--- config.mk ---
export PLATFORM = asap7
export DESIGN_NAME = imem_boot_loader
export DESIGN_NICKNAME = d
export VERILOG_FILES = /design/src/rtl/imem_boot_loader.sv
export SDC_FILE = /design/constraint.sdc
export NUM_CORES = 1
export LEC_CHECK = 0
export BUFFER_PORTS_ARGS = -buffer_cell BUFx2_ASAP7_75t_R
export CAP_MARGIN = 40
export CORE_ASPECT_RATIO = 1.5
export CORE_UTILIZATION = 55
export CORNER = BC
export CTS_CLUSTER_DIAMETER = 20
export DETAILED_ROUTE_END_ITERATION = 16
export PLACE_DENSITY = 0.87
export SYNTH_ARGS = -nofsm -noshare
export SYNTH_HDL_FRONTEND = slang
export SYNTH_SLANG_ARGS = --single-unit
--- constraint.sdc ---
# times in ps, capacitances in fF
create_clock -name clk -period 480 [get_ports clk]
set_clock_uncertainty 15 [all_clocks]
set_input_delay 72 -clock clk [delete_from_list [all_inputs] [get_ports clk]]
set_output_delay 72 -clock clk [all_outputs]
set_load 1 [all_outputs]
--- src/rtl/imem_boot_loader.sv ---
// Boot loader: holds the core in reset while host words stream into consecutive imem words.
// Define LOADER_CHECKSUM_EN to require a trailing checksum word that brings the word sum to zero.
module imem_boot_loader #(
   parameter int ADDR_W = 6
) (
   input  logic              clk,
   input  logic              reset,
   input  logic              load_start,
   input  logic [ADDR_W:0]   load_len,
   input  logic              s_valid,
   input  logic [31:0]       s_data,
   output logic              s_ready,
   output logic              imem_we,
   output logic [31:0]       imem_addr,
   output logic [31:0]       imem_wd,
   output logic              cpu_reset,
   output logic              busy,
   output logic              done,
   output logic              err
);

   localparam logic [ADDR_W:0] MAX_WORDS = {1'b1, {ADDR_W{1'b0}}};
   localparam logic [ADDR_W:0] LEN_ONE   = {{ADDR_W{1'b0}}, 1'b1};

   typedef enum logic [1:0] {IDLE, LOAD, FLUSH, RUN} state_t;

   state_t              state_reg, state_next;
   logic [ADDR_W:0]     len_reg, len_next;
   logic [ADDR_W:0]     cnt_reg, cnt_next;
   logic                we_reg, we_next;
   logic [ADDR_W-1:0]   addr_reg, addr_next;
   logic [31:0]         wd_reg, wd_next;
   logic                err_reg, err_next;
   logic                ready;
   logic                hs;
   logic                len_valid;

`ifdef LOADER_CHECKSUM_EN
   logic [31:0]         sum_reg, sum_next;
   logic [31:0]         sum_total;

   assign sum_total = sum_reg + s_data;
`endif

   assign ready     = (state_reg == LOAD);
   assign hs        = s_valid && ready;
   assign len_valid = (load_len != '0) && (load_len <= MAX_WORDS);

   assign s_ready   = ready;
   assign imem_we   = we_reg;
   assign imem_addr = {{(30 - ADDR_W){1'b0}}, addr_reg, 2'b00};
   assign imem_wd   = wd_reg;
   assign cpu_reset = (state_reg != RUN);
   assign busy      = (state_reg == LOAD) || (state_reg == FLUSH);
   assign done      = (state_reg == RUN);
   assign err       = err_reg;

   always_ff @(posedge clk) begin
      if (reset) begin
         state_reg <= IDLE;
         len_reg   <= '0;
         cnt_reg   <= '0;
         we_reg    <= 1'b0;
         addr_reg  <= '0;
         wd_reg    <= '0;
         err_reg   <= 1'b0;
`ifdef LOADER_CHECKSUM_EN
         sum_reg   <= '0;
`endif
      end else begin
         state_reg <= state_next;
         len_reg   <= len_next;
         cnt_reg   <= cnt_next;
         we_reg    <= we_next;
         addr_reg  <= addr_next;
         wd_reg    <= wd_next;
         err_reg   <= err_next;
`ifdef LOADER_CHECKSUM_EN
         sum_reg   <= sum_next;
`endif
      end
   end

   always_comb begin
      state_next = state_reg;
      len_next   = len_reg;
      cnt_next   = cnt_reg;
      we_next    = 1'b0;
      addr_next  = addr_reg;
      wd_next    = wd_reg;
      err_next   = err_reg;
`ifdef LOADER_CHECKSUM_EN
      sum_next   = sum_reg;
`endif

      case (state_reg)
         // RUN shares the IDLE acceptance rules; leaving RUN re-asserts cpu_reset
         IDLE, RUN: begin
            if (load_start) begin
               if (len_valid) begin
                  state_next = LOAD;
                  len_next   = load_len;
                  cnt_next   = '0;
                  err_next   = 1'b0;
`ifdef LOADER_CHECKSUM_EN
                  sum_next   = '0;
`endif
               end else begin
                  state_next = IDLE;
                  err_next   = 1'b1;
               end
            end
         end

         LOAD: begin
            if (hs) begin
`ifdef LOADER_CHECKSUM_EN
               if (cnt_reg == len_reg) begin
                  // checksum word: never written, only judged
                  if (sum_total == 32'd0) begin
                     state_next = FLUSH;
                  end else begin
                     state_next = IDLE;
                     err_next   = 1'b1;
                  end
               end else begin
                  we_next   = 1'b1;
                  addr_next = cnt_reg[ADDR_W-1:0];
                  wd_next   = s_data;
                  cnt_next  = cnt_reg + LEN_ONE;
                  sum_next  = sum_total;
               end
`else
               we_next   = 1'b1;
               addr_next = cnt_reg[ADDR_W-1:0];
               wd_next   = s_data;
               cnt_next  = cnt_reg + LEN_ONE;
               if (cnt_reg == len_reg - LEN_ONE) begin
                  state_next = FLUSH;
               end
`endif
            end
         end

         FLUSH: begin
            state_next = RUN;
         end

         default: begin
            state_next = IDLE;
         end
      endcase
   end

endmodule
---- Word level (Yosys, flattened, before mapping) ----
Index checks and enable logic that the tools add are counted.
word-level totals
  input bits .............................. 43
  register bits ........................... 56
  word-level logic and storage cells ...... 44
  output and inout bits ................... 70
cells by class
  bitwise gates (word level) .............. 1
  multiplexer cells ....................... 11
  equal/unequal tests ..................... 9
  reductions and logical operators ........ 13
  $lt $le $gt $ge ......................... 1
  add/sub/neg operators ................... 2
operators by type and width
  cell                                                    count
  2-to-1 mux 7 bit                                        3
  one-hot mux 7 bit (2 select lines)                      1
  adder 7 x 1 -> 7 bit (second input constant)            1
  equality test 7 bit                                     1
  less-or-equal comparator 7 bit (second input constant)  1
  nonzero test 7 bit                                      1
  subtractor 7 x 1 -> 7 bit (second input constant)       1
  2-to-1 mux 2 bit                                        3
  inequality test 2 bit (second input constant)           3
  one-hot mux 2 bit (3 select lines)                      1
  AND reduction 3 bit                                     2
  equality test 2 bit (second input constant)             2
  inequality test 2 x 1 -> 1 bit (second input constant)  2
  AND reduction 2 bit                                     2
  AND reduction 4 bit                                     1
  OR reduction 2 bit                                      2
  2-to-1 mux 1 bit                                        3
  equality test 2 x 1 -> 1 bit (second input constant)    1
  logical AND 1 bit                                       2
  logical NOT 2 bit                                       1
  nonzero test 2 bit                                      1
  logical OR 1 bit                                        1
  inverter 1 bit                                          1

---- Depth between registers and ports, before layout ----
Gate-level depths: netlist of run 1.
  depth after elaboration ................. 5
  depth in mapped cells ................... 7
  mapped depth without buffers ............ 5

---- Least setup slack after synthesis of run 1 ----
Ideal clock, no wire load.
  kind .................................... input-to-reg
  start point ............................. input load_len[4]
  end point ............................... register len_reg[4]
  arrival time ............................ 207.8 ps
  library setup time ...................... 15.2 ps
  setup slack ............................. 242.0 ps
  path buffers ............................ 1
  cell stages on the path ................. 6
  data required time ...................... 449.8 ps
  path through ............................ OR4x2 OA21x2 OR3x2 BUFx6f NAND2x1 OA211x2
on the way
  longest elaborated chain between the ends .. 3
  elaborated cells between the ends (all ways) .. 4
  those cells by class .................... order compare: 1; reduce/logical: 3
ends and longest elaborated chain
  item                                                                         line  source
  start, declared                                                              9     input logic [ADDR_W:0] load_len,
  less-or-equal comparator 7 bit / nonzero test 7 bit (equally long branches)  47    assign len_valid = (load_len != '0) && (load_len <= MAX_WORDS);
  logical AND 1 bit                                                            47
  AND reduction 3 bit (no source line)                                         --
  end signal, assigned                                                         72    len_reg <= len_next;
  end, declared                                                                28    logic [ADDR_W:0] len_reg, len_next;
Parallel ways exist; a longest one is shown, timed or not.
A chain may end at the register's enable or synchronous reset.

---- Worst setup path after layout of run 1 ----
  start point ............................. register state_reg[0]
  end point ............................... output busy
on the way
  longest elaborated chain between the ends .. 2
  elaborated cells between the ends (all ways) .. 3
  those cells by class .................... eq/ne: 2; reduce/logical: 1
ends and longest elaborated chain
  item                                                                        line  source
  start, declared                                                             27    state_t state_reg, state_next;
  start signal, assigned                                                      71    state_reg <= state_next;
  equality test 2 x 1 -> 1 bit / equality test 2 bit (equally long branches)  54    assign busy = (state_reg == LOAD) || (state_reg == FLUSH);
  logical OR 1 bit *                                                          54
  end, declared                                                               17    output logic busy,
Mark *: on every way between the ends. The rest lies on a longest branch, timed or not.

==> results of run 1 <==
==> per-stage QoR <==
step | std cells | worst slack [ps]
finish | 472 | 234.4
floorplan | 344 | 242.0
global route | 472 | 229.1
CTS | 471 | 215.9
global placement | 462 | 198.9
detailed placement | 463 | 197.9
==> area by class of cell <==
type / instances / area (um2)
Tie cell: 26 / 1.137
Tap cell: 76 / 2.216
Clock inverter: 1 / 0.07290
Clock buffer: 7 / 0.5978
Multi-Input combinational cell: 165 / 17.86
Sequential cell: 56 / 16.33
Timing Repair Buffer: 89 / 6.882
Fill cell: 386 / 23.55
Inverter: 52 / 2.274
==> path summary, 6_finish.rpt <==
path,end,slack [ps],cells past startpoint
hold reg to reg,addr_reg[0]$_SDFFE_PP0P_,28,1
hold / removal,addr_reg[0]$_SDFFE_PP0P_,22,2
setup / recovery,busy,234,3
setup reg to reg,cnt_reg[3]$_SDFFE_PP0P_,248,6
==> per-layer routing <==
metal	track usage	vias to the layer above	wire, um
M7	0	-	0
M6	0	0	0
M5	0.04549	0	58
M4	0.03747	72	83
M3	0.1669	189	354
M2	0.1529	1415	228
M1	-	1136	-
==> power by group through the flow <==
stage	Sequential [mW]	Combinational (mW)	Clock, mW
2_1_floorplan	0.213	0.0850	0
4_1_cts	0.210	0.103	0.0823
3_3_place_gp	0.216	0.102	0
5_1_grt	0.210	0.109	0.0869
3_5_place_dp	0.216	0.103	0
6_report	0.209	0.104	0.0812
==> cell usage in the layout, fill, tap and decap left out, drive strengths merged, types with 4 or more instances in the layout <==
cell    instances
OA211          44
XOR2            4
AND2            9
INV            53
NOR2            4
AND3            6
XNOR2           6
OR3             8
DFFHQN         56
BUF            96
OA21            4
OAI21           5
TIELO          26
NAND2          15
OR4             4
OR2            36
==> cell families after synthesis <==
| logic type | Yosys count | synth area share |
|---|---|---|
| buffers and inverters | 97 | 0.1428 |
| AND/OR/NAND/NOR | 87 | 0.2026 |
| other | 1 | 0.001095 |
| flip-flops | 56 | 0.4089 |
| XOR/XNOR | 10 | 0.04016 |
| AO/OA/AOI/OAI | 66 | 0.1979 |
| adder cells (fa/ha/maj) | 2 | 0.006572 |
==> run summary, run 1 <==
• number of search-and-repair iterations in the first detailed-routing pass: 4
• unrepaired setup endpoints after global routing: false
• number of buffers added by the clock tree synthesis step: 5
• reg2reg start: state_reg[1]$_SDFFE_PP0P_
• run status: completed
• share of flip-flops with an asynchronous set or reset after synthesis: 0
• share of the core filled with cells in the final layout: 0.6680
• Top Ports: 113
• proportion of layout cells with a drive suffix above 1: 0.5202
• DR vias/cell: 5.958
• Mapped Area: 39.94 um2
• number of hold-slack violations in the final timing report: 0
• maximum buffer depth of the clock tree: 2
• internal power contribution: 281.6 uW
• slew at the pin closest to its max-slew limit: 86.28 ps
• Largest stage delay, worst path: 60 ps
• Crit Path Max Fanout: 7
• final global-route overflow total: 0
• setup TNS: 0 ps
• Detailed Place HPWL: 568.4 um
• final count of pins violating max slew: 0
• post-route clock period utilization: 0.5117
• library cell with the largest summed area after synthesis: DFFHQNx1
• buffering stage count on the worst path with inverters included: 2
• starting DRC count in detailed routing: 54
• max FFs per register: 32
• Mapped Cells: 319
• Area contributors post-synth: DFFHQNx1 (41%), OA211x2 (13%), OR2x2 (7.7%)
• initial core utilization: 0.5631
• Placeable Area: 70.92 um2
• number of setup violations in the final report: 0
• Critical Path RT: 393 ps
• # hold bufs at CTS: 0
• Worst Path Arrival: 159 ps
• Port-buffer cells: 86
• part of the Yosys area used for sequential elements: 0.4089
• number of warning messages in the yosys log: 1
• post-layout instance area: 47.37 um2
• Cell Area, Placed: 46.44 um2
• insertion delay to the later sink of the worst-skew pair: 44 ps
• Post-CTS Setup Inserts: 0
• Final ANT Viol Nets: 0
• vias: 2812
• number of max-cap violations: 0
• proportion of power drawn by the clock network: 0.206
• combinational cell fraction of total power: 0.263
• std cell rows: 38
• part of the total power dissipated in sequential elements: 0.531
• power density relative to cell area: 8324 mW/mm2
• number of distinct library cells after synthesis: 34
• Main synth FF type: DFFHQNx1
• vias in the first global route: 2825
• Achievable Freq: 4071 MHz
• Crit Path Class: flop to output pin
• CTS sink count: 56
• clock transition at the registers of the reported paths: 37 ps
• vertical die dimension: 12.44 um
• CP delay by family, top: flip-flops
• clock tree from TritonCTS: built
• DR WL/cell: 1.534 um
• synthesized area per cell: 0.1252 um2
• Total Wirelength: 724 um
• largest net degree at the start of global routing: 46
• power after layout: 394.3 uW
• startpoint type of the worst setup path: flop
• drt drc: 0
• shortest period the worst path allows: 245.6 ps
• count leader, synth: DFFHQNx1
• total global-route track usage: 0.08192
• first-pass GRT wire length: 1177 um
• capturing element type of the critical path: output pin
• Die Span X: 8.957 um
• class of the tightest hold or removal check: input pin to flop
• NetSw: 112.7 uW
• static leakage: 31.12 nW
• number of antenna diodes: 0
• Final Net Count: 438
• slew margin rel.: 0.7304
• Syn-to-layout area delta: 18.62%
• post_cts resized: 0
• DIE AREA: 111.4 um2
• level count of the clock H-tree: 2
• weighted congestion reported at the end of routability-driven placement: 0.5414
• switching power as a share of total power: 0.2859
• share of the synthesized area in the top cell type: 0.4089
• clk root buf: BUFx2
• flop and latch count out of synthesis: 56
• critical-path cell with the highest stage delay: DFFHQNx1
• origin of the worst min-delay path: reset
• crit-path cells: XNOR2x2 > INVx1 > BUFx2
• critical path launch point: state_reg[0]$_SDFFE_PP0P_
• synth cell count leaders: DFFHQNx1 (56), INVx1 (52), OA211x2 (44)
• Worst Hold Slack: 21.70 ps
• largest voltage drop on the vdd net: 1844 uV
Power figures use the tool's default switching activity.
==> run 2, diff against run 1 <==
Settings changed: ABC_AREA set to 1, CORE_UTILIZATION 55 to 52, PLACE_DENSITY 0.87 to 0.82.
Clock period 480 ps to 240 ps, I/O delays scaled along.
==> run 2 against run 1 <==
  * Design area rose by 15%
  * Combinational power rose to 2.5 times the previous value
  * Die area rose by 12%
  * Via count rose by 15%
  * Setup slack got worse by 210 ps
  * Critical endpoint is now len_reg[3]$_SDFFE_PP0P_
  * Highest routed layer unchanged
==> run summary, run 2 <==
• run status: completed
• number of search-and-repair iterations in the first detailed-routing pass: 2
• final count of pins violating max slew: 0
• insertion delay to the later sink of the worst-skew pair: 44 ps
• Final Net Count: 530
• slew at the pin closest to its max-slew limit: 78.55 ps
• setup TNS: 0 ps
• Placeable Area: 81.90 um2
• synth cell count leaders: OA21x2 (83), INVx1 (65), DFFHQNx1 (56)
• library cell with the largest summed area after synthesis: DFFHQNx1
• Cell Area, Placed: 50.99 um2
• Syn-to-layout area delta: 25.23%
• capturing element type of the critical path: flop
• max FFs per register: 32
• CTS sink count: 56
• NetSw: 256.3 uW
• number of max-cap violations: 0
• clock tree from TritonCTS: built
• switching power as a share of total power: 0.3054
• xor/xnor cell area share of the yosys netlist: 0.03686
• simple-gate share of the synthesized area: 0.1461
• post_cts resized: 0
• internal power contribution: 582.9 uW
• post-route clock period utilization: 0.9089
• Mapped Area: 43.51 um2
• shortest period the worst path allows: 218.1 ps
• clk root buf: BUFx4
• adder-cell share of the synthesized area: 0.003016
• DR vias/cell: 5.671
• number of antenna diodes: 0
• DR WL/cell: 1.538 um
• number of distinct library cells after synthesis: 28
• number of setup violations in the final report: 0
• combinational cell fraction of total power: 0.311
• Die Span X: 9.468 um
• Port-buffer cells: 86
• power after layout: 839.2 uW
• Total Wirelength: 875 um
• unrepaired setup endpoints after global routing: false
• maximum buffer depth of the clock tree: 2
• Area contributors post-synth: DFFHQNx1 (38%), OA21x2 (19%), BUFx2 (7.0%)
• drt drc: 0
• proportion of layout cells with a drive suffix above 1: 0.5092
• # hold bufs at CTS: 38
• number of hold-slack violations in the final timing report: 0
• Mapped Cells: 365
• post-layout instance area: 54.49 um2
• largest voltage drop on the vdd net: 5718 uV
• Achievable Freq: 4584 MHz
• most used cells in the layout excluding fill and tap cells: BUFx2 (125), OA21x2 (83), INVx1 (65)
• DIE AREA: 125.0 um2
• std cell rows: 41
• static leakage: 33.07 nW
• power density relative to cell area: 15400 mW/mm2
• flop and latch count out of synthesis: 56
• number of buffers added by the clock tree synthesis step: 5
• class of the tightest hold or removal check: input pin to flop
• part of the Yosys area used for sequential elements: 0.3753
• initial core utilization: 0.5312
• Main synth FF type: DFFHQNx1
• Fillers: 444
• Crit Path Class: flop to flop
• Top Ports: 113
• proportion of power drawn by the clock network: 0.199
• commonest non-fill, non-tap cell in the layout: BUFx2
• vertical die dimension: 13.20 um
• Final ANT Viol Nets: 0
• share of flip-flops with an asynchronous set or reset after synthesis: 0
• first-pass GRT wire length: 1397 um
• compound-gate portion of the synthesized area: 0.2899
• total global-route track usage: 0.08473
• startpoint type of the worst setup path: flop
• share of the synthesized area in the top cell type: 0.3753
• vias in the first global route: 3203
• final global-route overflow total: 0
• count leader, synth: OA21x2
• vias: 3227
• weighted congestion reported at the end of routability-driven placement: 0.5313
• Worst Path Arrival: 240 ps
• clock transition at the registers of the reported paths: 22 ps
• starting DRC count in detailed routing: 40
• largest net degree at the start of global routing: 40
• level count of the clock H-tree: 2
• Post-CTS Setup Inserts: 0
• largest family of logic cells by synthesized area: compound AO/OA/AOI/OAI gates
• Critical Path RT: 262 ps
• Detailed Place HPWL: 660.6 um
• slew margin rel.: 0.7545
• Crit Path Max Fanout: 12
• part of the total power dissipated in sequential elements: 0.491
• number of warning messages in the yosys log: 1
• synthesized area per cell: 0.1192 um2
-- run 2: layout make-up --
| class | count | area (um2) | share of cell area |
|---|---|---|---|
| clock buffers | 5 | 0.5103 | 0.009366 |
| well taps | 82 | 2.391 | 0.04389 |
| flip-flops and latches | 56 | 16.33 | 0.2997 |
| tie cells | 26 | 1.137 | 0.02087 |
| clock inverters | 2 | 0.1458 | 0.002676 |
| inverters | 67 | 2.960 | 0.05432 |
| repair buffers | 136 | 10.31 | 0.1892 |
| multi-input cells | 195 | 20.70 | 0.3800 |
-- run 2: kinds of logic after synthesis --
family          Yosys count
compound gates          120
flops                    56
fa+ha+maj                 1
xor+xnor                 10
other cells               1
simple gates             64
buf+inv                 113
-- run 2: per-layer routing --
layer	routed length, um	global-route usage	up-vias
M2	296	0.1574	1651
M7	0	0	-
M1	-	-	1339
M5	54	0.03826	0
M4	78	0.03090	62
M3	446	0.1852	175
M6	0	0	0
-- run 2: per-stage QoR --
stage	hold slack [ps]	cells	util	setup slack (ps)
global placement	28.32	523	0.6226	24.78
detailed placement	28.92	523	0.6226	20.08
finish	1.821	569	0.6653	21.87
CTS	0.3315	568	0.6644	22.37
global route	0.05707	569	0.6653	16.40
floorplan	25.13	390	-	27.09
-- run 2: worst max-delay path: stages (launching register included) --
cell and delay, ps:
DFFHQNx1 50, INVx1 20, NOR2x1 15, NOR2x1 15, AND2x2 21, OAI21x1 21
BUFx6f 24, AOI21x1 11, OA21x2 18
-- run 2: final timing paths --
| kind | from | to | slack [ps] | cells after the start |
|---|---|---|---|---|
| setup / recovery | state_reg[0]$_SDFFE_PP0P_ | len_reg[3]$_SDFFE_PP0P_ | 22 | 8 |
| hold / removal | load_len[5] | len_reg[5]$_SDFFE_PP0P_ | 2 | 3 |
| setup reg to reg | state_reg[0]$_SDFFE_PP0P_ | len_reg[3]$_SDFFE_PP0P_ | 22 | 8 |
| hold reg to reg | len_reg[6]$_SDFFE_PP0P_ | len_reg[6]$_SDFFE_PP0P_ | 29 | 1 |
-- run 2: power by group through the flow --
stage | sequential (mW) | combinational (mW) | clock [mW]
2_1_floorplan | 0.422 | 0.201 | 0
3_3_place_gp | 0.426 | 0.244 | 0
3_5_place_dp | 0.426 | 0.246 | 0
4_1_cts | 0.412 | 0.261 | 0.170
5_1_grt | 0.413 | 0.273 | 0.179
6_report | 0.412 | 0.261 | 0.167
==> run 3, diff against run 2 <==
Settings changed: CORE_UTILIZATION 52 to 35, PLACE_DENSITY 0.82 to not set.
==> run 3 against run 2 <==
  * Power grew 8.1%
  * Cell count grew 3.5%
  * Critical path depth grew 1
  * Clock power grew 41%
  * Sequential share of layout area shrank 0.53 points
  * Worst hold slack lost 0.77 ps
  * Die area grew 39%
  * Maximum frequency grew 0.54%
  * Critical path type unchanged
==> run summary, run 3 (same netlist as run 2, synthesis figures left out) <==
• depth of the worst hold-timing path: 4
• vias in the first global route: 3268
• DR vias/cell: 5.401
• clock transition at the registers of the reported paths: 23 ps
• post-route clock period utilization: 0.9040
• Syn-to-layout area delta: 27.48%
• Final ANT Viol Nets: 0
• Detailed Place HPWL: 663.6 um
• capture endpoint of the worst hold path: len_reg[0]$_SDFFE_PP0P_
• reg-to-reg critical path endpoint: cnt_reg[6]$_SDFFE_PP0P_
• WL M2: 307 um
• number of cell instances on the worst register-to-register path: 9
• number of search-and-repair iterations in the first detailed-routing pass: 3
• startpoint type of the worst setup path: flop
• CTS sink count: 56
• setup TNS: 0 ps
• total M3 wirelength after detailed routing: 457 um
• vertical die dimension: 15.66 um
• number of hold-slack violations in the final timing report: 0
• Die Span X: 11.10 um
• max FFs per register: 32
• insertion delay to the later sink of the worst-skew pair: 45 ps
• final count of pins violating max slew: 0
• number of buffers added by the clock tree synthesis step: 5
• slew margin rel.: 0.7378
• largest voltage drop on the vdd net: 4659 uV
• number of antenna diodes: 0
• commonest non-fill, non-tap cell in the layout: BUFx2
• shortest period the worst path allows: 217.0 ps
• Total Wirelength: 889 um
• highest layer used for signal routing: M5
• DR WL/cell: 1.509 um
• clk root buf: BUFx4
• Top Ports: 113
• Achievable Freq: 4609 MHz
• class of the tightest hold or removal check: input pin to flop
• number of max-cap violations: 0
• setup slack of the most critical reg-to-reg path: 23 ps
• maximum buffer depth of the clock tree: 2
• Worst Path Arrival: 236 ps
• proportion of layout cells with a drive suffix above 1: 0.5112
• Placeable Area: 122.5 um2
• drt drc: 0
• number of cells in the finished layout apart from fillers: 589
• M4 routed WL: 77 um
• run status: completed
• weighted congestion reported at the end of routability-driven placement: 0.5251
• Crit Path Class: flop to flop
• origin of the worst min-delay path: load_len[0]
• power density relative to cell area: 16350 mW/mm2
• Crit Path Max Fanout: 7
• post_cts resized: 0
• total global-route track usage: 0.06287
• initial core utilization: 0.3552
• Critical Path RT: 259 ps
• Final Net Count: 531
• vias: 3181
• reg2reg start: state_reg[1]$_SDFFE_PP0P_
• Cells after DPL: 538
• first-pass GRT wire length: 1427 um
• capturing element type of the critical path: flop
• Port-buffer cells: 86
• starting DRC count in detailed routing: 37
• number of setup violations in the final report: 0
• std cell rows: 50
• unrepaired setup endpoints after global routing: false
• clock tree from TritonCTS: built
• Fillers: 654
• largest net degree at the start of global routing: 45
• slew at the pin closest to its max-slew limit: 83.90 ps
• most used cells in the layout excluding fill and tap cells: BUFx2 (130), OA21x2 (83), INVx1 (65)
• static leakage: 33.38 nW
• level count of the clock H-tree: 2
• total area of sequential cells: 16.33 um2
• total area of multi-input combinational cells: 20.70 um2
• final global-route overflow total: 0
• DIE AREA: 173.8 um2
==> run 3: how the worst max path moves through the flow <==
stage	endpoint	start	cells past startpoint
finish	cnt_reg[6]$_SDFFE_PP0P_	state_reg[1]$_SDFFE_PP0P_	9
global route	cnt_reg[6]$_SDFFE_PP0P_	state_reg[1]$_SDFFE_PP0P_	9
CTS	busy	state_reg[1]$_SDFFE_PP0P_	5
detailed placement	state_reg[1]$_SDFFE_PP0P_	state_reg[1]$_SDFFE_PP0P_	9
global placement	cnt_reg[0]$_SDFFE_PP0P_	load_len[0]	7
floorplan	len_reg[5]$_SDFFE_PP0P_	state_reg[1]$_SDFFE_PP0P_	8
==> run 3: critical path, stage by stage, from the launching register on <==
cell and delay (ps):
DFFHQNx1 58, INVx2 13, NOR2x2 12, NOR2x1 14, AND2x2 22, INVx1 9, NOR2x1 10, NOR2x1 26
NAND2x1 13, AOI21x1 11
==> run 3: where the power goes <==
part	total (mW)	internal (mW)	leakage [nW]	switching, mW
sequential	0.411	0.395	9.15	0.0164
clock	0.235	0.121	0.968	0.114
combinational	0.261	0.133	23.3	0.128
==> run 3: area by class of cell <==
cell class                 count  share of cell area
multi-input combinational    195              0.3733
tap                          100             0.05258
inverter                      67             0.05336
sequential                    56              0.2944
timing repair buffer         137              0.1853
clock buffer                   8             0.02050
tie                           26             0.02050
==> run 3: metal layers <==
metal,vias up,GRT usage
M1,1342,-
M2,1627,0.1159
M3,156,0.1400
M4,56,0.02258
M5,0,0.02485
M6,0,0
M7,-,0
==> run 3: repair_timing <==
action                                  4_1_cts  5_1_grt
endpoints found under the setup margin        0        0
hold buffers                                 39        4
hold endpoints to repair                     39        4
setup buffers                                 0        0
==> run 3: stage by stage <==
step / hold WS [ps] / power [mW] / util / area (um2) / setup WS (ps)
floorplan: 25.13 / 0.6228 / - / 44.60 / 27.09
global placement: 28.02 / 0.6710 / 0.4180 / 51.19 / 23.53
detailed placement: 28.28 / 0.6723 / 0.4180 / 51.19 / 20.65
CTS: 0.05738 / 0.9137 / 0.4505 / 55.17 / 23.68
global route: 0.3451 / 0.9378 / 0.4529 / 55.46 / 13.92
finish: 1.049 / 0.9069 / 0.4529 / 55.46 / 23.05
